[src/rtl/seq_gen_pkg.sv]
// seq_gen_pkg: shared state type and default widths for seq_gen (GAP state exists only with SEQ_GEN_GAP_EN).
package seq_gen_pkg;
  localparam int DEF_PAT_W = 16;
  localparam int DEF_LEN_W = $clog2(DEF_PAT_W) + 1;
  localparam int DEF_REP_W = 4;
`ifdef SEQ_GEN_GAP_EN
  typedef enum logic [1:0] {IDLE, SHIFT, GAP} state_t;
`else
  typedef enum logic {IDLE, SHIFT} state_t;
`endif
endpackage

[src/rtl/seq_shreg.sv]
// seq_shreg: MSB-aligned pattern register that shifts left and presents its MSB as the serial bit.
module seq_shreg #(
  parameter int W = 16
) (
  input  logic         clk,
  input  logic         reset,
  input  logic         load,
  input  logic         shift,
  input  logic         reload,
  input  logic         clear,
  input  logic [W-1:0] d,
  output logic         msb
);
  logic [W-1:0] base_q, sh_q;
  assign msb = sh_q[W-1];
  always_ff @(posedge clk) begin
    if (reset) begin
      base_q <= '0;
      sh_q   <= '0;
    end else begin
      if (load) base_q <= d;
      sh_q <= load ? d : reload ? base_q : clear ? '0 : shift ? sh_q << 1 : sh_q;
    end
  end
endmodule

[src/rtl/seq_gen.sv]
// seq_gen: serial MSB-first pattern generator with repeat count; SEQ_GEN_GAP_EN inserts one idle bit between passes.
module seq_gen
  import seq_gen_pkg::*;
#(
  parameter int PAT_W = DEF_PAT_W,
  parameter int LEN_W = $clog2(PAT_W) + 1,
  parameter int REP_W = DEF_REP_W
) (
  input  logic             clk,
  input  logic             reset,
  input  logic             load_valid,
  output logic             load_ready,
  input  logic [PAT_W-1:0] pat,
  input  logic [LEN_W-1:0] len,
  input  logic [REP_W-1:0] reps,
  input  logic             abort,
  output logic             a,
  output logic             a_valid,
  output logic             busy,
  output logic             done
);
  state_t state_q, state_d;
  logic [LEN_W-1:0] bit_q, bit_d, len_q, len_c;
  logic [REP_W-1:0] pass_q, pass_d, reps_q;
  logic [PAT_W-1:0] aligned;
  logic accept, done_d, sh_load, sh_shift, sh_reload, sh_clear;
  assign len_c   = len > LEN_W'(PAT_W) ? LEN_W'(PAT_W) : len;
  assign accept  = load_valid && load_ready;
  // Left-align so bit len-1 sits in the MSB; bits above len-1 fall off.
  assign aligned = pat << (LEN_W'(PAT_W) - len_c);
  always_comb begin
    state_d   = state_q;
    bit_d     = bit_q;
    pass_d    = pass_q;
    done_d    = 1'b0;
    sh_load   = 1'b0;
    sh_shift  = 1'b0;
    sh_reload = 1'b0;
    sh_clear  = 1'b0;
    if (state_q == IDLE) begin
      if (accept) begin
        done_d  = len_c == '0;
        state_d = len_c == '0 ? IDLE : SHIFT;
        bit_d   = len_c - LEN_W'(1);
        pass_d  = '0;
        sh_load = 1'b1;
      end
    end else if (abort) begin
      state_d  = IDLE;
      sh_clear = 1'b1;
    end else if (state_q == SHIFT) begin
      if (bit_q != '0) begin
        bit_d    = bit_q - LEN_W'(1);
        sh_shift = 1'b1;
      end else if (pass_q == reps_q) begin
        state_d  = IDLE;
        done_d   = 1'b1;
        sh_clear = 1'b1;
      end else begin
        pass_d = pass_q + REP_W'(1);
        bit_d  = len_q - LEN_W'(1);
`ifdef SEQ_GEN_GAP_EN
        state_d  = GAP;
        sh_clear = 1'b1;
`else
        sh_reload = 1'b1;
`endif
      end
    end
`ifdef SEQ_GEN_GAP_EN
    else begin
      state_d   = SHIFT;
      sh_reload = 1'b1;
    end
`endif
  end
  always_ff @(posedge clk) begin
    if (reset) begin
      state_q    <= IDLE;
      bit_q      <= '0;
      pass_q     <= '0;
      len_q      <= '0;
      reps_q     <= '0;
      load_ready <= 1'b1;
      a_valid    <= 1'b0;
      busy       <= 1'b0;
      done       <= 1'b0;
    end else begin
      state_q <= state_d;
      bit_q   <= bit_d;
      pass_q  <= pass_d;
      if (accept) begin
        len_q  <= len_c;
        reps_q <= reps;
      end
      load_ready <= state_d == IDLE;
      a_valid    <= state_d == SHIFT;
      busy       <= state_d != IDLE;
      done       <= done_d;
    end
  end
  seq_shreg #(.W(PAT_W)) u_shreg (
    .clk    (clk),
    .reset  (reset),
    .load   (sh_load),
    .shift  (sh_shift),
    .reload (sh_reload),
    .clear  (sh_clear),
    .d      (aligned),
    .msb    (a)
  );
endmodule

[config.mk]
export PLATFORM = ihp-sg13g2
export DESIGN_NAME = seq_gen
export DESIGN_NICKNAME = d
export VERILOG_FILES = /design/src/rtl/seq_gen_pkg.sv /design/src/rtl/seq_shreg.sv /design/src/rtl/seq_gen.sv
export SDC_FILE = /design/constraint.sdc
export NUM_CORES = 1
export LEC_CHECK = 0
export BUFFER_PORTS_ARGS = -buffer_cell sg13g2_buf_2
export CELL_PAD_IN_SITES_DETAIL_PLACEMENT = 0
export CELL_PAD_IN_SITES_GLOBAL_PLACEMENT = 1
export CORE_UTILIZATION = 45
export CTS_BUF_LIST = sg13g2_buf_16
export DETAILED_ROUTE_END_ITERATION = 10
export GPL_ROUTABILITY_DRIVEN = 1
export PLACE_DENSITY_LB_ADDON = 0.12
export SYNTH_ARGS = -nofsm -noshare
export SYNTH_HDL_FRONTEND = slang
export SYNTH_SLANG_ARGS = --single-unit
export TNS_END_PERCENT = 100
[constraint.sdc]
create_clock -name clk -period 1.8 [get_ports clk]
set_input_delay 0.36 -clock clk [delete_from_list [all_inputs] [get_ports clk]]
set_output_delay 0.36 -clock clk [all_outputs]
set_load 0.02 [all_outputs]
Yosys cells after proc, flatten, opt, wreduce, memory -nomap -nowiden
Index checks and enable logic that the tools add are counted.
Storage, ports and cells
  output and inout port bits: 5
  latch bits: 0
  logic and storage cells: 65
  bits of input ports: 29
  ROM bits: 0
  bits in registers: 53
  memories: 0
  bits in writable memories: 0
Cells by class
  shift-type cells: 1
  bitwise logic cells: 1
  reductions and logical operators: 7
  multiply operators: 0
  equal/unequal tests: 5
  div/mod/pow operators: 0
  muxes and demuxes: 36
  magnitude comparators: 1
  add/subtract/negate cells: 5
Operators by type and width (number)
  16-bit two-way mux: 4
  5-bit two-way mux: 6
  1-bit two-way mux: 21
  4-bit two-way mux: 5
  16-bit by 5-bit << shifter with 16-bit output: 1
  5-bit by 1-bit subtractor with 5-bit output (second input constant): 3
  2-bit inequality test (second input constant): 3
  5-bit > comparator (second input constant): 1
  5-bit zero test: 1
  5-bit nonzero test: 1
  5-bit subtractor (first input constant): 1
  4-bit by 1-bit adder with 4-bit output (second input constant): 1
  4-bit equality test: 1
  4-bit AND reduction: 1
  4-bit nonzero test: 1
  3-bit inequality test (second input constant): 1
  3-bit AND reduction: 1
  2-bit nonzero test: 1
  1-bit logical AND: 1
  1-bit inverter: 1

Logic depth before layout (Yosys ltp)
Gate-level depths: netlist of run 1.
  depth in word-level cells: 8
  mapped depth: 9
  gate-level depth less buffers: 6

Cells and area by module
From an unflattened synthesis of run 1, not the netlist that was laid out.
Second synthesis, totals
  cell total of the unflattened synthesis: 402
  area total of the unflattened synthesis: 6142.7 µm²
Modules (own cells, without submodules)
  seq_gen: area each 3341.9 µm², instances 1, seq. area each 1028.8 µm², cells an instance 240
  seq_shreg: area each 2800.9 µm², instances 1, seq. area each 1567.6 µm², cells an instance 162

Worst setup path before layout of run 1
OpenSTA, ideal clock, no wires.
  path kind: in2reg
  start: in len[1]
  end: reg u_shreg.sh_q[15]
  library setup time: 0.138 ns
  required time: 1.662 ns
  buffers on the path: 2
  slack: 0.375 ns
  stages on the path: 8
  arrival: 1.286 ns
  path through: buf_8 -> xnor2_1 -> nor2_1 -> buf_4 -> mux4_1 -> a221oi_1 -> a21oi_1 -> a221oi_1
Between the ends
  longest elaborated chain between the ends: 5
RTL lines
  from (decl): line seq_gen.sv:14  | input logic [LEN_W-1:0] len,
  5-bit > comparator: line seq_gen.sv:27  | assign len_c = len > LEN_W'(PAT_W) ? LEN_W'(PAT_W) : len;
  5-bit two-way mux *: line seq_gen.sv:27
  5-bit subtractor *: line seq_gen.sv:30  | assign aligned = pat << (LEN_W'(PAT_W) - len_c);
  16-bit by 5-bit << shifter with 16-bit output *: line seq_gen.sv:30
  16-bit two-way mux *: line seq_shreg.sv:22  | sh_q <= load ? d : reload ? base_q : clear ? '0 : shift ? sh_q << 1 : sh_q;
  to (signal assigned): line seq_shreg.sv:22
  to (decl): line seq_shreg.sv:14  | logic [W-1:0] base_q, sh_q;
Every way passes the cells marked *; elsewhere a longest branch is shown, timed or not.
A chain may end at the register's enable or synchronous reset.

Final worst setup path of run 1
  start: in len[0]
  end: reg u_shreg.sh_q[14]
Same word-level chain as after synthesis.

==> summary.md, run 1 <==
| Metric | Value |
|---|---|
| Arrival time worst endpoint | 1640 ps |
| Die outline height | 154 µm |
| Total Wirelength | 12.8 mm |
| Number of failing setup endpoints in the final timing report | 0 |
| Top Ports | 34 |
| CP Max Fanout | 8 |
| Post-synthesis sequential area ratio | between 40% and 50% |
| Worst hold endpoint | len_q[0] |
| Endpoint of the most critical register-to-register path | bit_q[4] |
| Starting DRT DRC Count | 192 |
| Crit path capture type | flop |
| Most used flip-flop cell after synthesis | sg13g2_dfrbpq_1 |
| Top routing layer in use | Metal4 |
| Number of global-route vias before repair | about 3400 |
| Congestion Overflow GR | 0 |
| Num tapcells | 0 |
| Beginning of the worst hold path | len_q[0] |
| HPWL reported at the end of detailed placement | around 10 mm |
| Largest net degree at the start of global routing | 9 |
| Hold-fix buffer count after cts | 0 |
| Peak clock frequency supported by timing | 621 MHz |
| Clock latency on the worst-skew pair | 160 ps |
| Place WS | 4.05 ps |
| Share of the synthesized area in the top cell type | between 40 and 50% |
| Summed negative setup slack over all endpoints | 0 ps |
| Worst slew margin | 86.5% |
| Relative area change from synthesis to final layout | 17.5% |
| Post-detailed-route DRC marker count | 0 |
| GRT Resource Usage Total | 7.61% |
| Row count | 31 |
| Number of port buffers | 33 |
| Share of cells above drive strength 1 | between 10% and 20% |
| Weighted congestion reported at the end of routability-driven placement | 0.488 |
| Number of max-fanout violations in the final report | 0 |
| Number of antenna violations at the first check in global routing | 0 |
| Post-Synthesis Mean Instance Area | ~15 µm² |
| Total CTS buffers | 9 |
| Total of max-cap violations | 0 |
| Power density relative to cell area | between 400 and 500 nW/µm² |
| WL per Instance | 24.5 µm |
| Drt pass-1 iters | 4 |
| Setup slack of the worst register-to-register path | 290 ps |
| Clock root buffer | sg13g2_buf_16 |
| Unrepaired setup endpoints after global routing | no |
| Post-Syn Area | 6350 µm² |
| Most frequently used cell type in the post-synthesis netlist | sg13g2_dfrbpq_1 |
| Number of nets at the end of the flow | ~550 |
| Slew of the pin with the lowest slew margin | 338 ps |
| Antenna-violating nets left | 0 |
| Post-cts gate resize count | 0 |
| DIE AREA | roughly 24000 µm² |
| Vias per Instance | between 6 and 7 |
| Number of levels in the clock H-tree | 3 |
| Register clock-pin slew on the reported worst setup and hold paths | 30 ps |
| Area of the core | 13900 µm² |
| Fraction of the cycle the final worst path needs | roughly nine tenths |
| Post-CTS setup repair buffer count | 0 |
| Leak Pwr | 433 nW |
| Number of sinks driven by the clock tree | 53 |
| Total number of yosys warnings | 1 |
| Setup Crit Path Kind | in2reg |
| Routed length on Metal4 | 270 µm |
| Number of pins with negative max-slew slack in the final report | 0 |
| Post-route clock skew | 3.45 ps |
| Effective utilization at floorplan | 45.7% |
| Antenna Diode Count | 0 |
| Top cells by count, synth | sg13g2_dfrbpq_1, sg13g2_a21oi_1, sg13g2_nand2_1 |
| Tmin final | 1610 ps |
| Clock tree from TritonCTS | done |
| Wire length of the first global-routing pass | 21.0 mm |
| Number of instances in the synthesized netlist | 413 |
| RR Startpoint | state_q |
| Leading area contributor after synthesis | sg13g2_dfrbpq_1 |
| Routed via count | 3162 |
| Required time at the worst-slack endpoint | 1830 ps |
| Maximum vdd drop | 0.00585 V |
| Instance count along the most critical hold path | 2 |
| Final Hold Vio Count | 0 |
| Final worst-path setup slack | 189 ps |
| Status | finished clean |
| Cell types with the largest area share after synthesis | sg13g2_dfrbpq_1, sg13g2_a221oi_1, sg13g2_a21oi_1 |
| R2r worst-path depth | 7 |
| Worst min-delay path category | reg2reg |
| Maximum buffer depth of the clock tree | 2 |
| Die span in x | 154 µm |
| WL Metal3 | 5.54 mm |
| Flip-flop and latch count after synthesis | 53 |
| Startpoint type of the worst setup path | input port |
| Unique masters post-synth | 35 |
| Routed length on Metal2 | between 6 and 7 mm |
==> registers in the layout (all words and copies together) (netlist names) <==
name            count
load_ready          1
done                1
len_q               5
state_q             1
bit_q               5
u_shreg.base_q     16
reps_q              4
u_shreg.sh_q       16
pass_q              4
==> per-layer routing <==
metal   GRT usage [%]  up-vias
Metal4              0        0
Metal1              -     1678
Metal5              0        -
Metal3           12.0       57
Metal2           19.3     1427
==> through the flow <==
stage | hold WS [ps] | std cells | area, µm² | util, % | power (mW)
after global routing | 316 | 521 | 7460 | 53.7 | 3.42
final | 295 | 521 | 7460 | 53.7 | 3.29
after global placement | 287 | 509 | 7040 | 50.7 | 2.21
after detailed placement | 290 | 509 | 7040 | 50.7 | 2.21
after CTS | 297 | 521 | 7460 | 53.7 | 3.31
after floorplan | 276 | 465 | 6730 | - | 2.08
==> cells by family (layout without fill, tap and decap cells) <==
family | count (synthesis) | count (layout) | share of synthesized area [%]
multiplexers | 25 | 25 | 8.08
AND/OR/NAND/NOR | 141 | 141 | 19.6
buffers and inverters | 63 | 119 | 8.25
XOR/XNOR | 9 | 9 | 2.06
flip-flops | 53 | 53 | 40.9
AO/OA/AOI/OAI | 121 | 121 | 21.0
other | 1 | 53 | 0.114
==> area by class of cell <==
class / count / area, µm²
fillers: 810 / 6430
multi-input cells: 296 / 3230
flip-flops and latches: 53 / 2600
repair buffers: 81 / 691
clock buffers: 9 / 408
tie cells: 53 / 385
inverters: 26 / 142
clock inverters: 3 / 16.3
==> worst max-delay path by stage <==
stage | from | endpoint | slack, ps | cells after the start
after floorplan | len[1] | u_shreg.sh_q[15] | 380 | 8
after global placement | len[0] | u_shreg.sh_q[14] | 50 | 9
after detailed placement | len[1] | u_shreg.sh_q[14] | 4 | 9
after CTS | len[1] | u_shreg.sh_q[14] | 190 | 9
after global routing | len[0] | u_shreg.sh_q[14] | 30 | 9
final | len[0] | u_shreg.sh_q[14] | 190 | 9
==> report_power, final <==
group	internal [mW]	switching (mW)
combinational	0.185	0.270
clock	0.732	0.352
sequential	1.71	0.0373
total	2.63	0.659
==> critical path, stage by stage <==
cell and delay [ps]:
sg13g2_buf_2 70, sg13g2_buf_1 130, sg13g2_buf_1 190, sg13g2_or2_1 150
sg13g2_nand2_1 130, sg13g2_a21o_1 200, sg13g2_mux2_1 150, sg13g2_a22oi_1 160
sg13g2_a221oi_1 110
==> placed cells by master, fill, tap and decap left out, drive strengths merged, types with 3 or more instances in the layout <==
master and n:
nand3 8, or2 5, dfrbpq 53, mux4 3, o21ai 18, nor4 3, nor3 7, xor2 6
a221oi 35, and2 17, a22oi 10, buf 90, inv 29, tiehi 53, xnor2 3, mux2 22
a21oi 52, a21o 6, and3 5, nand2b 6, nor2b 8, nor2 25, nand2 49, nand4 3
No activity file was read; power rests on OpenSTA's default activity.
==> run 2, diff against run 1 <==
--- a/config.mk
+++ b/config.mk
@@ -6,9 +6,9 @@
 export NUM_CORES = 1
 export LEC_CHECK = 0
 export BUFFER_PORTS_ARGS = -buffer_cell sg13g2_buf_2
-export CELL_PAD_IN_SITES_DETAIL_PLACEMENT = 0
-export CELL_PAD_IN_SITES_GLOBAL_PLACEMENT = 1
-export CORE_UTILIZATION = 45
+export CELL_PAD_IN_SITES_DETAIL_PLACEMENT = 2
+export CELL_PAD_IN_SITES_GLOBAL_PLACEMENT = 2
+export CORE_UTILIZATION = 40
 export CTS_BUF_LIST = sg13g2_buf_16
 export DETAILED_ROUTE_END_ITERATION = 10
 export GPL_ROUTABILITY_DRIVEN = 1
==> summary.md, run 2 (synthesis results as in run 1) <==
| Metric | Value |
|---|---|
| Status | finished clean (unchanged) |
| Post-route clock skew | 6.72 ps (was 3.45 ps) |
| Number of pins with negative max-slew slack in the final report | 0 (unchanged) |
| Relative area change from synthesis to final layout | 17.5% (unchanged) |
| Row count | 32 (was 31) |
| Maximum buffer depth of the clock tree | 2 (unchanged) |
| Leak Pwr | 503 nW (was 433 nW) |
| Slowest CP cell | sg13g2_mux2_1 (was sg13g2_a21o_1) |
| Post-detailed-route DRC marker count | 0 (unchanged) |
| R2r worst-path depth | 8 (was 7) |
| CP Max Fanout | 8 (unchanged) |
| Largest net degree at the start of global routing | 9 (unchanged) |
| Number of port buffers | 33 (unchanged) |
| Number of failing setup endpoints in the final timing report | 0 (unchanged) |
| Number of nets at the end of the flow | 546 (was 549) |
| Instance count along the most critical hold path | 2 (unchanged) |
| Worst path buffer plus inverter count | 3 (unchanged) |
| Starting DRT DRC Count | 245 (was 192) |
| Clock root buffer | sg13g2_buf_16 (unchanged) |
| Post-CTS setup repair buffer count | 0 (unchanged) |
| Number of levels in the clock H-tree | 3 (unchanged) |
| HPWL reported at the end of detailed placement | 12.2 mm (was 10.3 mm) |
| Worst min-delay path category | reg2reg (unchanged) |
| Slew of the pin with the lowest slew margin | 477 ps (was 338 ps) |
| Count of cell instances traversed by the critical path | 9 (unchanged) |
| Worst slew margin | 81.0% (was 86.5%) |
| Share of cells above drive strength 1 | 11.8% (was 11.5%) |
| Setup Crit Path Kind | in2reg (unchanged) |
| Cell-by-cell trace of the critical path | buf_2, nor2b_1, buf_2, buf_1, mux2_1, mux2_1, and2_1, o21ai_1, a21oi_1 (was buf_2, buf_1, buf_1, or2_1, nand2_1, a21o_1, mux2_1, a22oi_1, a221oi_1) |
| Register clock-pin slew on the reported worst setup and hold paths | 30 ps (about the same) |
| Post-cts gate resize count | 0 (unchanged) |
| Num tapcells | 0 (unchanged) |
| Crit path capture type | flop (unchanged) |
| Weighted congestion reported at the end of routability-driven placement | 0.484 (was 0.488) |
| Required time at the worst-slack endpoint | 1830 ps (about the same) |
| Final Hold Vio Count | 0 (unchanged) |
| Final worst hold slack | 296 ps (was 295 ps) |
| Antenna-violating nets left | 0 (unchanged) |
| Maximum vdd drop | 0.00737 V (was 0.00585 V) |
| Total Wirelength | 15.3 mm (was 12.8 mm) |
| Hold-fix buffer count after cts | 0 (unchanged) |
| Clock tree from TritonCTS | done (unchanged) |
| Summed negative setup slack over all endpoints | 0 ps (unchanged) |
| Tmin final | 1600 ps (was 1610 ps) |
| Power density relative to cell area | 446 nW/µm² (was 440 nW/µm²) |
| WL per Instance | 29.5 µm (was 24.5 µm) |
| Drt pass-1 iters | 4 (unchanged) |
| DIE AREA | 25900 µm² (was 23700 µm²) |
| Peak clock frequency supported by timing | 626 MHz (was 621 MHz) |
| Number of global-route vias before repair | 3526 (was 3395) |
| Congestion Overflow GR | 0 (unchanged) |
| Total CTS buffers | 9 (unchanged) |
| Wire length of the first global-routing pass | 24.4 mm (was 21.0 mm) |
| Final worst-path setup slack | 204 ps (was 189 ps) |
| Biggest regs | u_shreg.base_q (16), u_shreg.sh_q (16) (unchanged) |
| Number of max-fanout violations in the final report | 0 (unchanged) |
| Unrepaired setup endpoints after global routing | no (unchanged) |
| Number of sinks driven by the clock tree | 53 (unchanged) |
| Total of max-cap violations | 0 (unchanged) |
| Vias per Instance | 6.13 (was 6.07) |
| Highest-count cells in the layout ignoring fill and taps | sg13g2_dfrbpq_1, sg13g2_tiehi, sg13g2_a21oi_1 (unchanged) |
| Place WS | 13.6 ps (was 4.05 ps) |
| Area of the core | 15200 µm² (was 13900 µm²) |
| Startpoint type of the worst setup path | input port (unchanged) |
| Effective utilization at floorplan | 41.8% (was 45.7%) |
| Top Ports | 34 (unchanged) |
| Antenna Diode Count | 0 (unchanged) |
| Maximum single-stage delay on the critical path | 200 ps (about the same) |
| GRT Resource Usage Total | 8.15% (was 7.61%) |
| Clock latency on the worst-skew pair | 170 ps (was 160 ps) |
| Die outline height | 161 µm (was 154 µm) |
| Number of antenna violations at the first check in global routing | 0 (unchanged) |
| Fraction of the cycle the final worst path needs | 88.7% (was 89.5%) |
| Kind of cell with the highest combined delay on the critical path | buffers and inverters (was compound AO/OA/AOI/OAI gates) |
| Arrival time worst endpoint | 1630 ps (was 1640 ps) |
| Die span in x | 161 µm (was 154 µm) |
| Routed via count | 3177 (was 3162) |
## run 2: changes by cell type in the layout (fill, tap and decap cells not counted)
cell / before / now
sg13g2_buf_1: 40 / 36
sg13g2_buf_2: 39 / 38
sg13g2_buf_4: 0 / 1
sg13g2_buf_8: 2 / 3
## run 2: cell type report
cell class | count | area, µm²
clock inverter | 3 | 16.3
clock buffer | 9 | 408
timing repair buffer | 78 | 691
multi-input combinational | 296 | 3230
tie | 53 | 385
inverter | 26 | 142
fill | 1019 | 7750
sequential | 53 | 2600
## run 2: worst paths after layout
path | to | slack [ps] | start
max reg2reg | bit_q[4] | 270 | state_q
min reg2reg | len_q[2] | 300 | len_q[2]
max | u_shreg.base_q[11] | 200 | len[0]
min | len_q[2] | 300 | len_q[2]
## run 2: power by group
part / switching, mW / total, mW / internal (mW)
sequential: 0.0396 / 1.75 / 1.71
combinational: 0.294 / 0.487 / 0.193
clock: 0.362 / 1.09 / 0.732
## run 2: worst min-delay path: cells and delay by family, from the launching register on
kind	cells	cell delay [ps]
AO/OA/AOI/OAI	1	50
AND/OR/NAND/NOR	1	30
flip-flops	1	170
## run 2: per-stage QoR
| stage | instances | area, µm² | util (%) | total power [mW] |
|---|---|---|---|---|
| global route | 518 | 7460 | 49.1 | 3.45 |
| detailed placement | 506 | 7040 | 46.3 | 2.24 |
| finish | 518 | 7460 | 49.1 | 3.33 |
| global placement | 506 | 7040 | 46.3 | 2.22 |
| floorplan | 465 | 6730 | - | 2.08 |
| CTS | 518 | 7460 | 49.1 | 3.35 |
## run 2: layer usage
layer / vias up / wire, µm / global-route usage, %
Metal1: 1672 / - / -
Metal2: 1473 / 9000 / 21.9
Metal3: 32 / 6050 / 11.9
Metal4: 0 / 232 / 0
Metal5: - / 0 / 0
